File: src/rtl/spi_slave_if_pkg.sv
// Shared SPI definitions: mode encodings, FSM states and bit-order helper.
package spi_slave_if_pkg;

    // Mode value is {CPHA, CPOL}
    localparam logic [1:0] MODE0 = 2'd0;
    localparam logic [1:0] MODE1 = 2'd1;
    localparam logic [1:0] MODE2 = 2'd2;
    localparam logic [1:0] MODE3 = 2'd3;

    typedef enum logic {
        S_IDLE  = 1'b0,
        S_SHIFT = 1'b1
    } state_e;

    function automatic logic [7:0] bitrev8(input logic [7:0] b);
        logic [7:0] r;
        for (int i = 0; i < 8; i++) begin
            r[i] = b[7-i];
        end
        return r;
    endfunction

endpackage

File: src/rtl/spi_edge_sync.sv
// Pin synchronisers plus leading/trailing SCK edge detection relative to CPOL.
module spi_edge_sync (
    input  logic clk,
    input  logic rst,
    input  logic cpol_i,
    input  logic sck_i,
    input  logic ss_i,
    input  logic mosi_i,
    output logic ss_sync_o,
    output logic mosi_sync_o,
    output logic lead_o,
    output logic trail_o
);
    logic [2:0] sck_q;
    logic [1:0] ss_q;
    logic [1:0] mosi_q;

    // ss resets deasserted so a low pin after reset reads as a falling edge
    always_ff @(posedge clk or posedge rst) begin
        if (rst) begin
            sck_q  <= '0;
            ss_q   <= '1;
            mosi_q <= '0;
        end else begin
            sck_q  <= {sck_q[1:0], sck_i};
            ss_q   <= {ss_q[0], ss_i};
            mosi_q <= {mosi_q[0], mosi_i};
        end
    end

    assign ss_sync_o   = ss_q[1];
    assign mosi_sync_o = mosi_q[1];
    assign lead_o      = (sck_q[1] != cpol_i) && (sck_q[2] == cpol_i);
    assign trail_o     = (sck_q[1] == cpol_i) && (sck_q[2] != cpol_i);

endmodule

File: src/rtl/srl_fifo.sv
// Shift-register FIFO: newest entry at index 0, oldest at count-1.
module srl_fifo #(
    parameter int WIDTH = 8,
    parameter int DEPTH = 4
) (
    input  logic             clk,
    input  logic             rst,
    input  logic             push_i,
    input  logic [WIDTH-1:0] data_i,
    input  logic             pop_i,
    output logic [WIDTH-1:0] data_o,
    output logic             empty_o,
    output logic             full_o
);
    localparam int AW = $clog2(DEPTH);
    localparam logic [AW:0] ONE = 1;

    logic [WIDTH-1:0] mem_q [DEPTH];
    logic [AW:0]      cnt_q, cnt_d;
    logic [AW-1:0]    rd_idx;
    logic             do_push, do_pop;

    assign empty_o = (cnt_q == '0);
    assign full_o  = (cnt_q == (AW+1)'(DEPTH));
    assign do_pop  = pop_i && !empty_o;
    // A push into a full FIFO is accepted when a pop frees the head slot
    assign do_push = push_i && (!full_o || do_pop);
    assign rd_idx  = AW'(cnt_q - ONE);
    assign data_o  = mem_q[rd_idx];

    always_comb begin
        cnt_d = cnt_q;
        if (do_push && !do_pop) begin
            cnt_d = cnt_q + ONE;
        end else if (do_pop && !do_push) begin
            cnt_d = cnt_q - ONE;
        end
    end

    always_ff @(posedge clk or posedge rst) begin
        if (rst) begin
            cnt_q <= '0;
        end else begin
            cnt_q <= cnt_d;
        end
    end

    always_ff @(posedge clk) begin
        if (do_push) begin
            mem_q[0] <= data_i;
            for (int i = 1; i < DEPTH; i++) begin
                mem_q[i] <= mem_q[i-1];
            end
        end
    end

endmodule

File: src/rtl/spi_slave_if.sv
// SPI target with bus-side TX holding byte and RX FIFO, oversampled in the clk domain.
module spi_slave_if
    import spi_slave_if_pkg::*;
#(
    parameter int         RX_DEPTH  = 4,
    parameter logic [7:0] IDLE_BYTE = 8'hFF
) (
    input  logic        clk,
    input  logic        rst,
    input  logic [10:0] din,
    input  logic        cmd,
    input  logic        wr,
    input  logic        rd,
    output logic [8:0]  dout,
    output logic        ack,
    output logic [3:0]  status,
    input  logic        spi_sck,
    input  logic        spi_ss,
    input  logic        spi_mosi,
    output logic        spi_miso,
    output logic        spi_miso_oe
);
    state_e      state_q, state_d;
    logic [1:0]  mode_q, mode_d;
    logic        lsb_q, lsb_d;
    logic        underrun_q, underrun_d, overrun_q, overrun_d;
    logic        hold_full_q, hold_full_d, first_q, first_d, ack_q;
    logic [7:0]  hold_q, hold_d, tx_shr_q, tx_shr_d, rx_shr_q, rx_shr_d;
    logic [2:0]  bit_cnt_q, bit_cnt_d;
    logic [7:0]  tx_src, rx_byte, rx_data;
    logic        ss_sync, mosi_sync, lead, trail, cpha, cpol;
    logic        sample_edge, shift_edge, load, sample, shift, push;
    logic        rx_pop, rx_empty, rx_full;
    logic        unused_din;

    assign cpha        = mode_q[1];
    assign cpol        = mode_q[0];
    assign sample_edge = cpha ? trail : lead;
    assign shift_edge  = cpha ? lead : trail;
    assign unused_din  = ^din[10:8];

    spi_edge_sync u_sync (
        .clk         (clk),
        .rst         (rst),
        .cpol_i      (cpol),
        .sck_i       (spi_sck),
        .ss_i        (spi_ss),
        .mosi_i      (spi_mosi),
        .ss_sync_o   (ss_sync),
        .mosi_sync_o (mosi_sync),
        .lead_o      (lead),
        .trail_o     (trail)
    );

    always_comb begin : next_state
        state_d = state_q;
        unique case (state_q)
            S_IDLE:  if (!ss_sync) state_d = S_SHIFT;
            S_SHIFT: if (ss_sync)  state_d = S_IDLE;
        endcase
    end

    // With CPHA=1 the first leading edge only opens the bit window; bit 7 is already on MISO
    always_comb begin : fsm_out
        load   = 1'b0;
        sample = 1'b0;
        shift  = 1'b0;
        unique case (state_q)
            S_IDLE: load = !ss_sync;
            S_SHIFT: begin
                if (!ss_sync) begin
                    sample = sample_edge;
                    if (shift_edge && !(first_q && cpha)) begin
                        if (bit_cnt_q == 3'd0) load = 1'b1;
                        else                   shift = 1'b1;
                    end
                end
            end
        endcase
    end

    assign push    = sample && (bit_cnt_q == 3'd7);
    assign rx_byte = {rx_shr_q[6:0], mosi_sync};
    assign rx_pop  = rd && !rx_empty;

    always_comb begin : datapath
        tx_src   = hold_full_q ? hold_q : IDLE_BYTE;
        tx_shr_d = tx_shr_q;
        if (load)       tx_shr_d = lsb_q ? bitrev8(tx_src) : tx_src;
        else if (shift) tx_shr_d = {tx_shr_q[6:0], 1'b0};

        rx_shr_d = sample ? rx_byte : rx_shr_q;

        bit_cnt_d = bit_cnt_q;
        if (ss_sync || state_q == S_IDLE) bit_cnt_d = '0;
        else if (sample)                  bit_cnt_d = bit_cnt_q + 3'd1;

        first_d = first_q;
        if (state_q == S_IDLE) first_d = 1'b1;
        else if (shift_edge)   first_d = 1'b0;

        // Load consumes the old holding byte before a same-cycle write refills it
        hold_d      = hold_q;
        hold_full_d = hold_full_q;
        if (load) hold_full_d = 1'b0;
        if (wr && (!hold_full_q || load)) begin
            hold_d      = din[7:0];
            hold_full_d = 1'b1;
        end

        mode_d = cmd ? din[1:0] : mode_q;
        lsb_d  = cmd ? din[2] : lsb_q;

        underrun_d = underrun_q;
        overrun_d  = overrun_q;
        if (cmd && din[3]) begin
            underrun_d = 1'b0;
            overrun_d  = 1'b0;
        end
        if (load && !hold_full_q)        underrun_d = 1'b1;
        if (push && rx_full && !rx_pop) overrun_d  = 1'b1;
    end

    always_ff @(posedge clk or posedge rst) begin
        if (rst) begin
            state_q     <= S_IDLE;
            mode_q      <= MODE0;
            lsb_q       <= 1'b0;
            underrun_q  <= 1'b0;
            overrun_q   <= 1'b0;
            hold_full_q <= 1'b0;
            first_q     <= 1'b1;
            bit_cnt_q   <= '0;
            tx_shr_q    <= 8'hFF;
            ack_q       <= 1'b0;
        end else begin
            state_q     <= state_d;
            mode_q      <= mode_d;
            lsb_q       <= lsb_d;
            underrun_q  <= underrun_d;
            overrun_q   <= overrun_d;
            hold_full_q <= hold_full_d;
            first_q     <= first_d;
            bit_cnt_q   <= bit_cnt_d;
            tx_shr_q    <= tx_shr_d;
            ack_q       <= wr | rd | cmd;
        end
    end

    always_ff @(posedge clk) begin
        hold_q   <= hold_d;
        rx_shr_q <= rx_shr_d;
    end

    srl_fifo #(.WIDTH(8), .DEPTH(RX_DEPTH)) u_rx_fifo (
        .clk     (clk),
        .rst     (rst),
        .push_i  (push),
        .data_i  (lsb_q ? bitrev8(rx_byte) : rx_byte),
        .pop_i   (rx_pop),
        .data_o  (rx_data),
        .empty_o (rx_empty),
        .full_o  (rx_full)
    );

    assign dout        = rx_pop ? {1'b0, rx_data} : {1'b1, 8'h00};
    assign ack         = ack_q;
    assign status      = {underrun_q, overrun_q, hold_full_q, !rx_empty};
    assign spi_miso    = tx_shr_q[7];
    assign spi_miso_oe = !ss_sync;

endmodule
File: config.mk
export PLATFORM = ihp-sg13g2
export DESIGN_NAME = spi_slave_if
export DESIGN_NICKNAME = d
export VERILOG_FILES = /design/src/rtl/spi_slave_if_pkg.sv /design/src/rtl/spi_edge_sync.sv /design/src/rtl/srl_fifo.sv /design/src/rtl/spi_slave_if.sv
export SDC_FILE = /design/constraint.sdc
export NUM_CORES = 1
export LEC_CHECK = 0
export ABC_AREA = 1
export BUFFER_PORTS_ARGS = -buffer_cell sg13g2_buf_2
export CORE_ASPECT_RATIO = 1.75
export CORE_MARGIN = 35
export CORE_UTILIZATION = 53
export CTS_CLUSTER_DIAMETER = 30
export CTS_CLUSTER_SIZE = 7
export DETAILED_ROUTE_END_ITERATION = 10
export HOLD_SLACK_MARGIN = 0.08
export PLACE_DENSITY = 0.8
export REMOVE_ABC_BUFFERS = 1
export SLEW_MARGIN = 15
export SYNTH_ARGS = -nofsm -noshare
export SYNTH_HDL_FRONTEND = slang
export SYNTH_SLANG_ARGS = --single-unit
File: constraint.sdc
create_clock -name clk -period 1.1 [get_ports clk]
set_input_delay 0.165 -clock clk [delete_from_list [all_inputs] [get_ports clk]]
set_output_delay 0.165 -clock clk [all_outputs]
set_load 0.02 [all_outputs]
==> impl_metrics.env, run 1 <==
export IMPL_finalSetupViolations=73
export IMPL_violations="fanout limit, setup timing"
export IMPL_synthesis_area_mm2=0.00655
export IMPL_ys_ff_latch=77
export IMPL_cp_arrival_ns=1.56
export IMPL_pwr_density_cell_mw_per_mm2=1010
export IMPL_leakage_uw=0.251
export IMPL_cts_buffers=17
export IMPL_grt_overflow=0
export IMPL_cp_data_required_time_ns=1.28
export IMPL_cp_end_kind="register"
export IMPL_synthesis_instances=403
export IMPL_cts_sinks=77
export IMPL_ir_drop_mv=38.4
export IMPL_wl_per_cell_um=25.9
export IMPL_port_buffers=31
export IMPL_die_area_mm2=0.0334
export IMPL_rr_worst_depth=10
export IMPL_status="complete, but fails checks"
export IMPL_die_h_um=217
export IMPL_reg2reg_from="mode_q[0]"
export IMPL_io_pins=35
export IMPL_fin_skew_ns=0.00554
export IMPL_path_clk_slew_ns=0.03
export IMPL_regArea_mm2=0.00378
export IMPL_synth_avg_cell_area_um2=16.3
export IMPL_regToRegEndpoint="u_rx_fifo.cnt_q[2]"
export IMPL_grt_pass1_wl_um=21200
export IMPL_core_rowCount=38
export IMPL_well_tap_count=0
export IMPL_yosysWarnings=1
export IMPL_ys_seq_area_frac=0.576
export IMPL_worstSetupStartpointType="register"
export IMPL_first_global_vias=3175
export IMPL_rsz0062_at_grt="true"
export IMPL_hold_path_class="reg2reg"
export IMPL_multi_input_area_mm2=0.00259
export IMPL_antenna_found_initial=0
export IMPL_dp_hpwl_um=8720
export IMPL_start_util=0.543
export IMPL_finalNetCount=607
export IMPL_cts_tree="done"
export IMPL_drt_metal2_wl_um=8750
export IMPL_worstMarginPinSlew_ns=0.222
export IMPL_synth_top_area_cell="dfrbpq_1"
export IMPL_viasPerCell=5.99
export IMPL_period_minus_slack_ns=1.38
export IMPL_ys_types=21
export IMPL_metal4_wirelength_um=1340
export IMPL_grt_usage=0.0553
export IMPL_hold_depth=0
export IMPL_cts_max_level=4
export IMPL_num_vias=3526
export IMPL_clock_latency_ns=0.30
export IMPL_max_cap_viol_count=0
export IMPL_rrSetupSlack_ns=-0.28
export IMPL_grt_max_degree=17
export IMPL_period_share=1.26
export IMPL_cp_max_fo=5
export IMPL_yosys_area_top_type_share=0.576
export IMPL_setup_ws_ns=-0.283
export IMPL_critPathKind="reg2reg"
export IMPL_die_w_um=154
export IMPL_clockRootBuffer="buf_8"
export IMPL_fill_cells=415
export IMPL_layout_drive_gt1_share=0.265
export IMPL_drc=0
export IMPL_fin_area_mm2=0.00968
export IMPL_clockBufferDepth=2
export IMPL_ant_nets=0
export IMPL_finalMaxSlewViolations=0
export IMPL_gp_congestion=0.497
export IMPL_dr_pass1_iters=4
export IMPL_total_power_uw=9760
export IMPL_drv_fanout=1
export IMPL_route_metal3_wl_um=5180
export IMPL_placed_area_mm2=0.00752
export IMPL_syn_to_final_growth_pct=47.8
export IMPL_coreArea_mm2=0.0121
export IMPL_synthTopCellsByArea="dfrbpq_1, o21ai_1, nand2_1"
export IMPL_first_iter_violations=212
export IMPL_n_antenna_cell=0
export IMPL_routed_wirelength_um=15300
export IMPL_fmax_mhz=723
export IMPL_hold_start="u_sync.mosi_q[0]"
export IMPL_hold_viol=0
export IMPL_slew_headroom=0.912
export IMPL_holdPathEnd="u_sync.mosi_q[1]"
## layout make-up
| type | instances | area share |
|---|---|---|
| clock buffer | 17 | 0.0774 |
| clock inverter | 3 | 0.00169 |
| inverter | 47 | 0.0307 |
| multi-input combinational | 260 | 0.267 |
| sequential | 77 | 0.390 |
| tie | 47 | 0.0352 |
| timing repair buffer | 138 | 0.197 |
## flip-flops by register name, summed over array words and instances (netlist names)
register / count
ack: 1
bit_cnt_q: 3
first_q: 1
hold_full_q: 1
hold_q: 8
lsb_q: 1
mode_q: 2
overrun_q: 1
rx_shr_q: 7
state_q: 1
tx_shr_q: 8
u_rx_fifo.cnt_q: 3
u_rx_fifo.mem_q: 32
u_sync.mosi_q: 2
u_sync.sck_q: 3
u_sync.ss_q: 2
underrun_q: 1
## metal layers
metal	vias up	track usage	share of wire
Metal5	-	0	0
Metal4	0	0.00261	0.088
Metal3	190	0.0727	0.34
Metal2	1620	0.154	0.57
Metal1	1716	-	-
## critical path, cell delays in order (launching register included)
cell and delay (ns):
dfrbpq_2 0.21, xor2_1 0.15, buf_1 0.11, nand3_1 0.08, nand2_2 0.06, nand3_1 0.14, nor2b_2 0.09, buf_8 0.11
nand3_1 0.12, a21oi_1 0.14, nor2_2 0.06
## power by group
part / switching, uW / internal [uW]
registers: 159 / 4260
clock network: 918 / 2180
logic: 1190 / 1050
## kinds of logic after synthesis
kind of cell,synth area share
simple gates,0.155
buf+inv,0.0601
flops,0.576
other cells,0.00111
mux,0.0443
xor+xnor,0.0111
compound gates,0.153
## Yosys cell counts
cell,n
buf_1,14
tiehi,1
nand4_1,1
nand3_1,15
nand2b_1,5
o21ai_1,75
nor3_2,1
nor2b_2,1
xor2_1,2
nor2_1,16
nand3b_1,1
a21o_1,1
buf_2,4
nand2_1,82
xnor2_1,3
dfrbpq_1,77
inv_1,47
nand2_2,3
a21oi_1,34
mux2_1,16
nor3_1,4
## worst max-delay path by stage
stage	from	endpoint	slack, ns	cells past startpoint
6_report	mode_q[0]	u_rx_fifo.cnt_q[2]	-0.28	10
5_1_grt	mode_q[0]	u_rx_fifo.cnt_q[2]	-0.40	10
4_1_cts	u_rx_fifo.cnt_q[1]	dout[5]	-0.21	7
3_5_place_dp	mode_q[0]	u_rx_fifo.cnt_q[0]	-0.15	7
3_3_place_gp	mode_q[0]	hold_q[4]	-0.09	10
2_1_floorplan	mode_q[0]	u_rx_fifo.cnt_q[0]	-1.25	6
## what timing repair did
item                                   4_1_cts  5_1_grt
pin swaps                                   14       18
setup buffers                               26       27
setup endpoints to repair                   73       74
hold buffers                                15        0
endpoints found under the hold margin       14        0
resized for setup                           78       51
## metrics by stage
step | TNS, ns | hold WS (ns) | util | worst slack, ns | std cells
detailed placement | -5.06 | 0.188 | 0.624 | -0.152 | 514
finish | -12.45 | 0.194 | 0.803 | -0.283 | 589
floorplan | -32.03 | 0.184 | - | -1.25 | 431
global route | -17.39 | 0.202 | 0.803 | -0.400 | 589
CTS | -6.41 | 0.165 | 0.757 | -0.205 | 570
global placement | -2.83 | 0.184 | 0.624 | -0.0914 | 514
## cells in the final DEF (no fill, tap or decap), types with 2 or more instances in the layout
| master | n |
|---|---|
| o21ai_1 | 75 |
| dfrbpq_1 | 73 |
| buf_1 | 49 |
| tiehi | 47 |
| inv_1 | 45 |
| nand2_1 | 45 |
| nand2_2 | 40 |
| buf_2 | 37 |
| buf_8 | 29 |
| a21oi_1 | 27 |
| buf_16 | 22 |
| mux2_1 | 16 |
| nand3_1 | 15 |
| dlygate4sd3_1 | 15 |
| nor2_1 | 12 |
| a21oi_2 | 7 |
| nand2b_1 | 5 |
| nor3_2 | 4 |
| nor2_2 | 4 |
| dfrbpq_2 | 4 |
| xnor2_1 | 3 |
| inv_8 | 3 |
| buf_4 | 3 |
| xor2_1 | 2 |
| inv_2 | 2 |
No activity file was read; power rests on OpenSTA's default activity.
==> run 2, diff against run 1 <==
- RECOVER_POWER: default -> 50
==> run 2 against run 1 <==
  * The flow still finishes with violations (fanout limit, setup timing)
  * Combinational power hardly changed
  * Flip-flop and latch count stayed put
  * Register-to-register slack hardly changed
  * Hold slack better by 0.00068 ns
  * Cell count stayed put
  * First-iteration DRC count is 2.8% higher
==> impl_metrics.env, run 2 (same netlist as run 1, synthesis figures left out) <==
export IMPL_hold_depth=0
export IMPL_grt_use_metal4=0.00261
export IMPL_well_tap_count=0
export IMPL_path_clk_slew_ns=0.03
export IMPL_layout_commonest_cell="o21ai_1"
export IMPL_holdPathEnd="u_sync.mosi_q[1]"
export IMPL_fill_cells=415
export IMPL_period_minus_slack_ns=1.39
export IMPL_cts_tree="done"
export IMPL_grt_usage=0.0553
export IMPL_rsz0062_at_grt="true"
export IMPL_hold_path_class="reg2reg"
export IMPL_status="complete, but fails checks"
export IMPL_dr_pass1_iters=4
export IMPL_first_iter_violations=218
export IMPL_reg2reg_from="mode_q[0]"
export IMPL_viasPerCell=5.98
export IMPL_largest_register_ff_count=32
export IMPL_slew_headroom=0.909
export IMPL_clock_latency_ns=0.30
export IMPL_io_pins=35
export IMPL_antenna_found_initial=0
export IMPL_critPathKind="reg2reg"
export IMPL_cp_data_required_time_ns=1.28
export IMPL_regToRegEndpoint="u_rx_fifo.cnt_q[2]"
export IMPL_gp_congestion=0.497
export IMPL_syn_to_final_growth_pct=47.7
export IMPL_finalNetCount=607
export IMPL_largest_register="u_rx_fifo.mem_q"
export IMPL_start_util=0.543
export IMPL_cts_sinks=77
export IMPL_grt_max_degree=17
export IMPL_layout_drive_gt1_share=0.261
export IMPL_port_buffers=31
export IMPL_die_h_um=217
export IMPL_ir_drop_mv=38.4
export IMPL_finalSetupViolations=73
export IMPL_n_antenna_cell=0
export IMPL_setup_ws_ns=-0.292
export IMPL_cp_end_kind="register"
export IMPL_die_w_um=154
export IMPL_cp_arrival_ns=1.57
export IMPL_clockRootBuffer="buf_8"
export IMPL_grt_overflow=0
export IMPL_reg_largest_list="u_rx_fifo.mem_q (32), hold_q (8), tx_shr_q (8)"
export IMPL_ant_nets=0
export IMPL_cts_max_level=4
export IMPL_num_vias=3524
export IMPL_worstSetupStartpointType="register"
export IMPL_worst_hold_slack_ns=0.195
export IMPL_drc=0
export IMPL_pwr_density_cell_mw_per_mm2=1010
export IMPL_clockBufferDepth=2
export IMPL_hold_start="u_sync.mosi_q[0]"
export IMPL_preCtsSetupSlack_ns=-0.152
export IMPL_metal4_wirelength_um=1400
export IMPL_route_metal3_wl_um=5180
export IMPL_die_area_mm2=0.0334
export IMPL_period_share=1.27
export IMPL_fin_skew_ns=0.00550
export IMPL_cp_max_fo=5
export IMPL_rrSetupSlack_ns=-0.29
export IMPL_finalMaxSlewViolations=0
export IMPL_rr_worst_depth=10
export IMPL_layout_common_cells="o21ai_1, dfrbpq_1, buf_1, tiehi"
export IMPL_dp_hpwl_um=8720
export IMPL_fmax_mhz=718
export IMPL_drt_metal2_wl_um=8660
export IMPL_worstMarginPinSlew_ns=0.227
export IMPL_grtUsagemetal2=0.154
export IMPL_hold_viol=0
export IMPL_setup_tns_final_ns=-12.38
export IMPL_grt_pass1_wl_um=21200
export IMPL_wl_per_cell_um=25.9
export IMPL_coreArea_mm2=0.0121
export IMPL_leakage_uw=0.252
export IMPL_routed_wirelength_um=15200
export IMPL_max_cap_viol_count=0
export IMPL_grt_use_metal3=0.0727
export IMPL_core_rowCount=38
export IMPL_cts_buffers=17
export IMPL_first_global_vias=3175
export IMPL_violations="fanout limit, setup timing"
export IMPL_grt_busiest_layer="Metal2"
export IMPL_drv_fanout=1
## run 2: cell count changes in the layout (fill, tap and decap cells not counted)
cell	before	now
buf_1	49	51
buf_2	37	35
## run 2: stage by stage
step | power (uW) | instances | area (um2) | util
floorplan | 5190 | 431 | 6750 | -
global placement | 5650 | 514 | 7520 | 0.624
detailed placement | 5720 | 514 | 7520 | 0.624
CTS | 9260 | 570 | 9140 | 0.757
global route | 10100 | 589 | 9680 | 0.802
finish | 9760 | 589 | 9680 | 0.802
## run 2: worst max-delay path, cell delays in order (launching register included)
cell	delay, ns
dfrbpq_2	0.21
xor2_1	0.15
buf_1	0.11
nand3_1	0.08
nand2_2	0.06
nand3_1	0.14
nor2b_2	0.09
buf_8	0.11
nand3_1	0.12
a21oi_1	0.14
nor2_2	0.06
## run 2: worst max path at each step
stage | start | endpoint
2_1_floorplan | mode_q[0] | u_rx_fifo.cnt_q[0]
3_3_place_gp | mode_q[0] | hold_q[4]
3_5_place_dp | mode_q[0] | u_rx_fifo.cnt_q[0]
4_1_cts | u_rx_fifo.cnt_q[1] | dout[5]
5_1_grt | mode_q[0] | u_rx_fifo.cnt_q[2]
6_report | mode_q[0] | u_rx_fifo.cnt_q[2]
## run 2: timing repair
action | 4_1_cts | 5_1_grt
hold buffers | 15 | 0
setup buffers | 26 | 27
resized for setup | 78 | 51
endpoints found under the hold margin | 14 | 0
endpoints found under the setup margin | 73 | 74
pin swaps | 14 | 18
## run 2: final cells by class
cell class	instances	area (um2)	area share
Sequential cell	77	3780	0.390
Tie cell	47	341	0.0352
Timing Repair Buffer	138	1910	0.197
Clock inverter	3	16.3	0.00169
Inverter	47	298	0.0307
Multi-Input combinational cell	260	2590	0.267
Clock buffer	17	749	0.0774
## run 2: metal layers
| metal | up-vias | part of all wire |
|---|---|---|
| Metal3 | 203 | 0.34 |
| Metal2 | 1604 | 0.57 |
| Metal5 | - | 0 |
| Metal4 | 0 | 0.092 |
| Metal1 | 1717 | - |
## run 2: where the power goes
| group | switching, uW | internal, uW | total [uW] |
|---|---|---|---|
| clock network | 914 | 2180 | 3100 |
| logic | 1190 | 1050 | 2240 |
| registers | 158 | 4260 | 4420 |
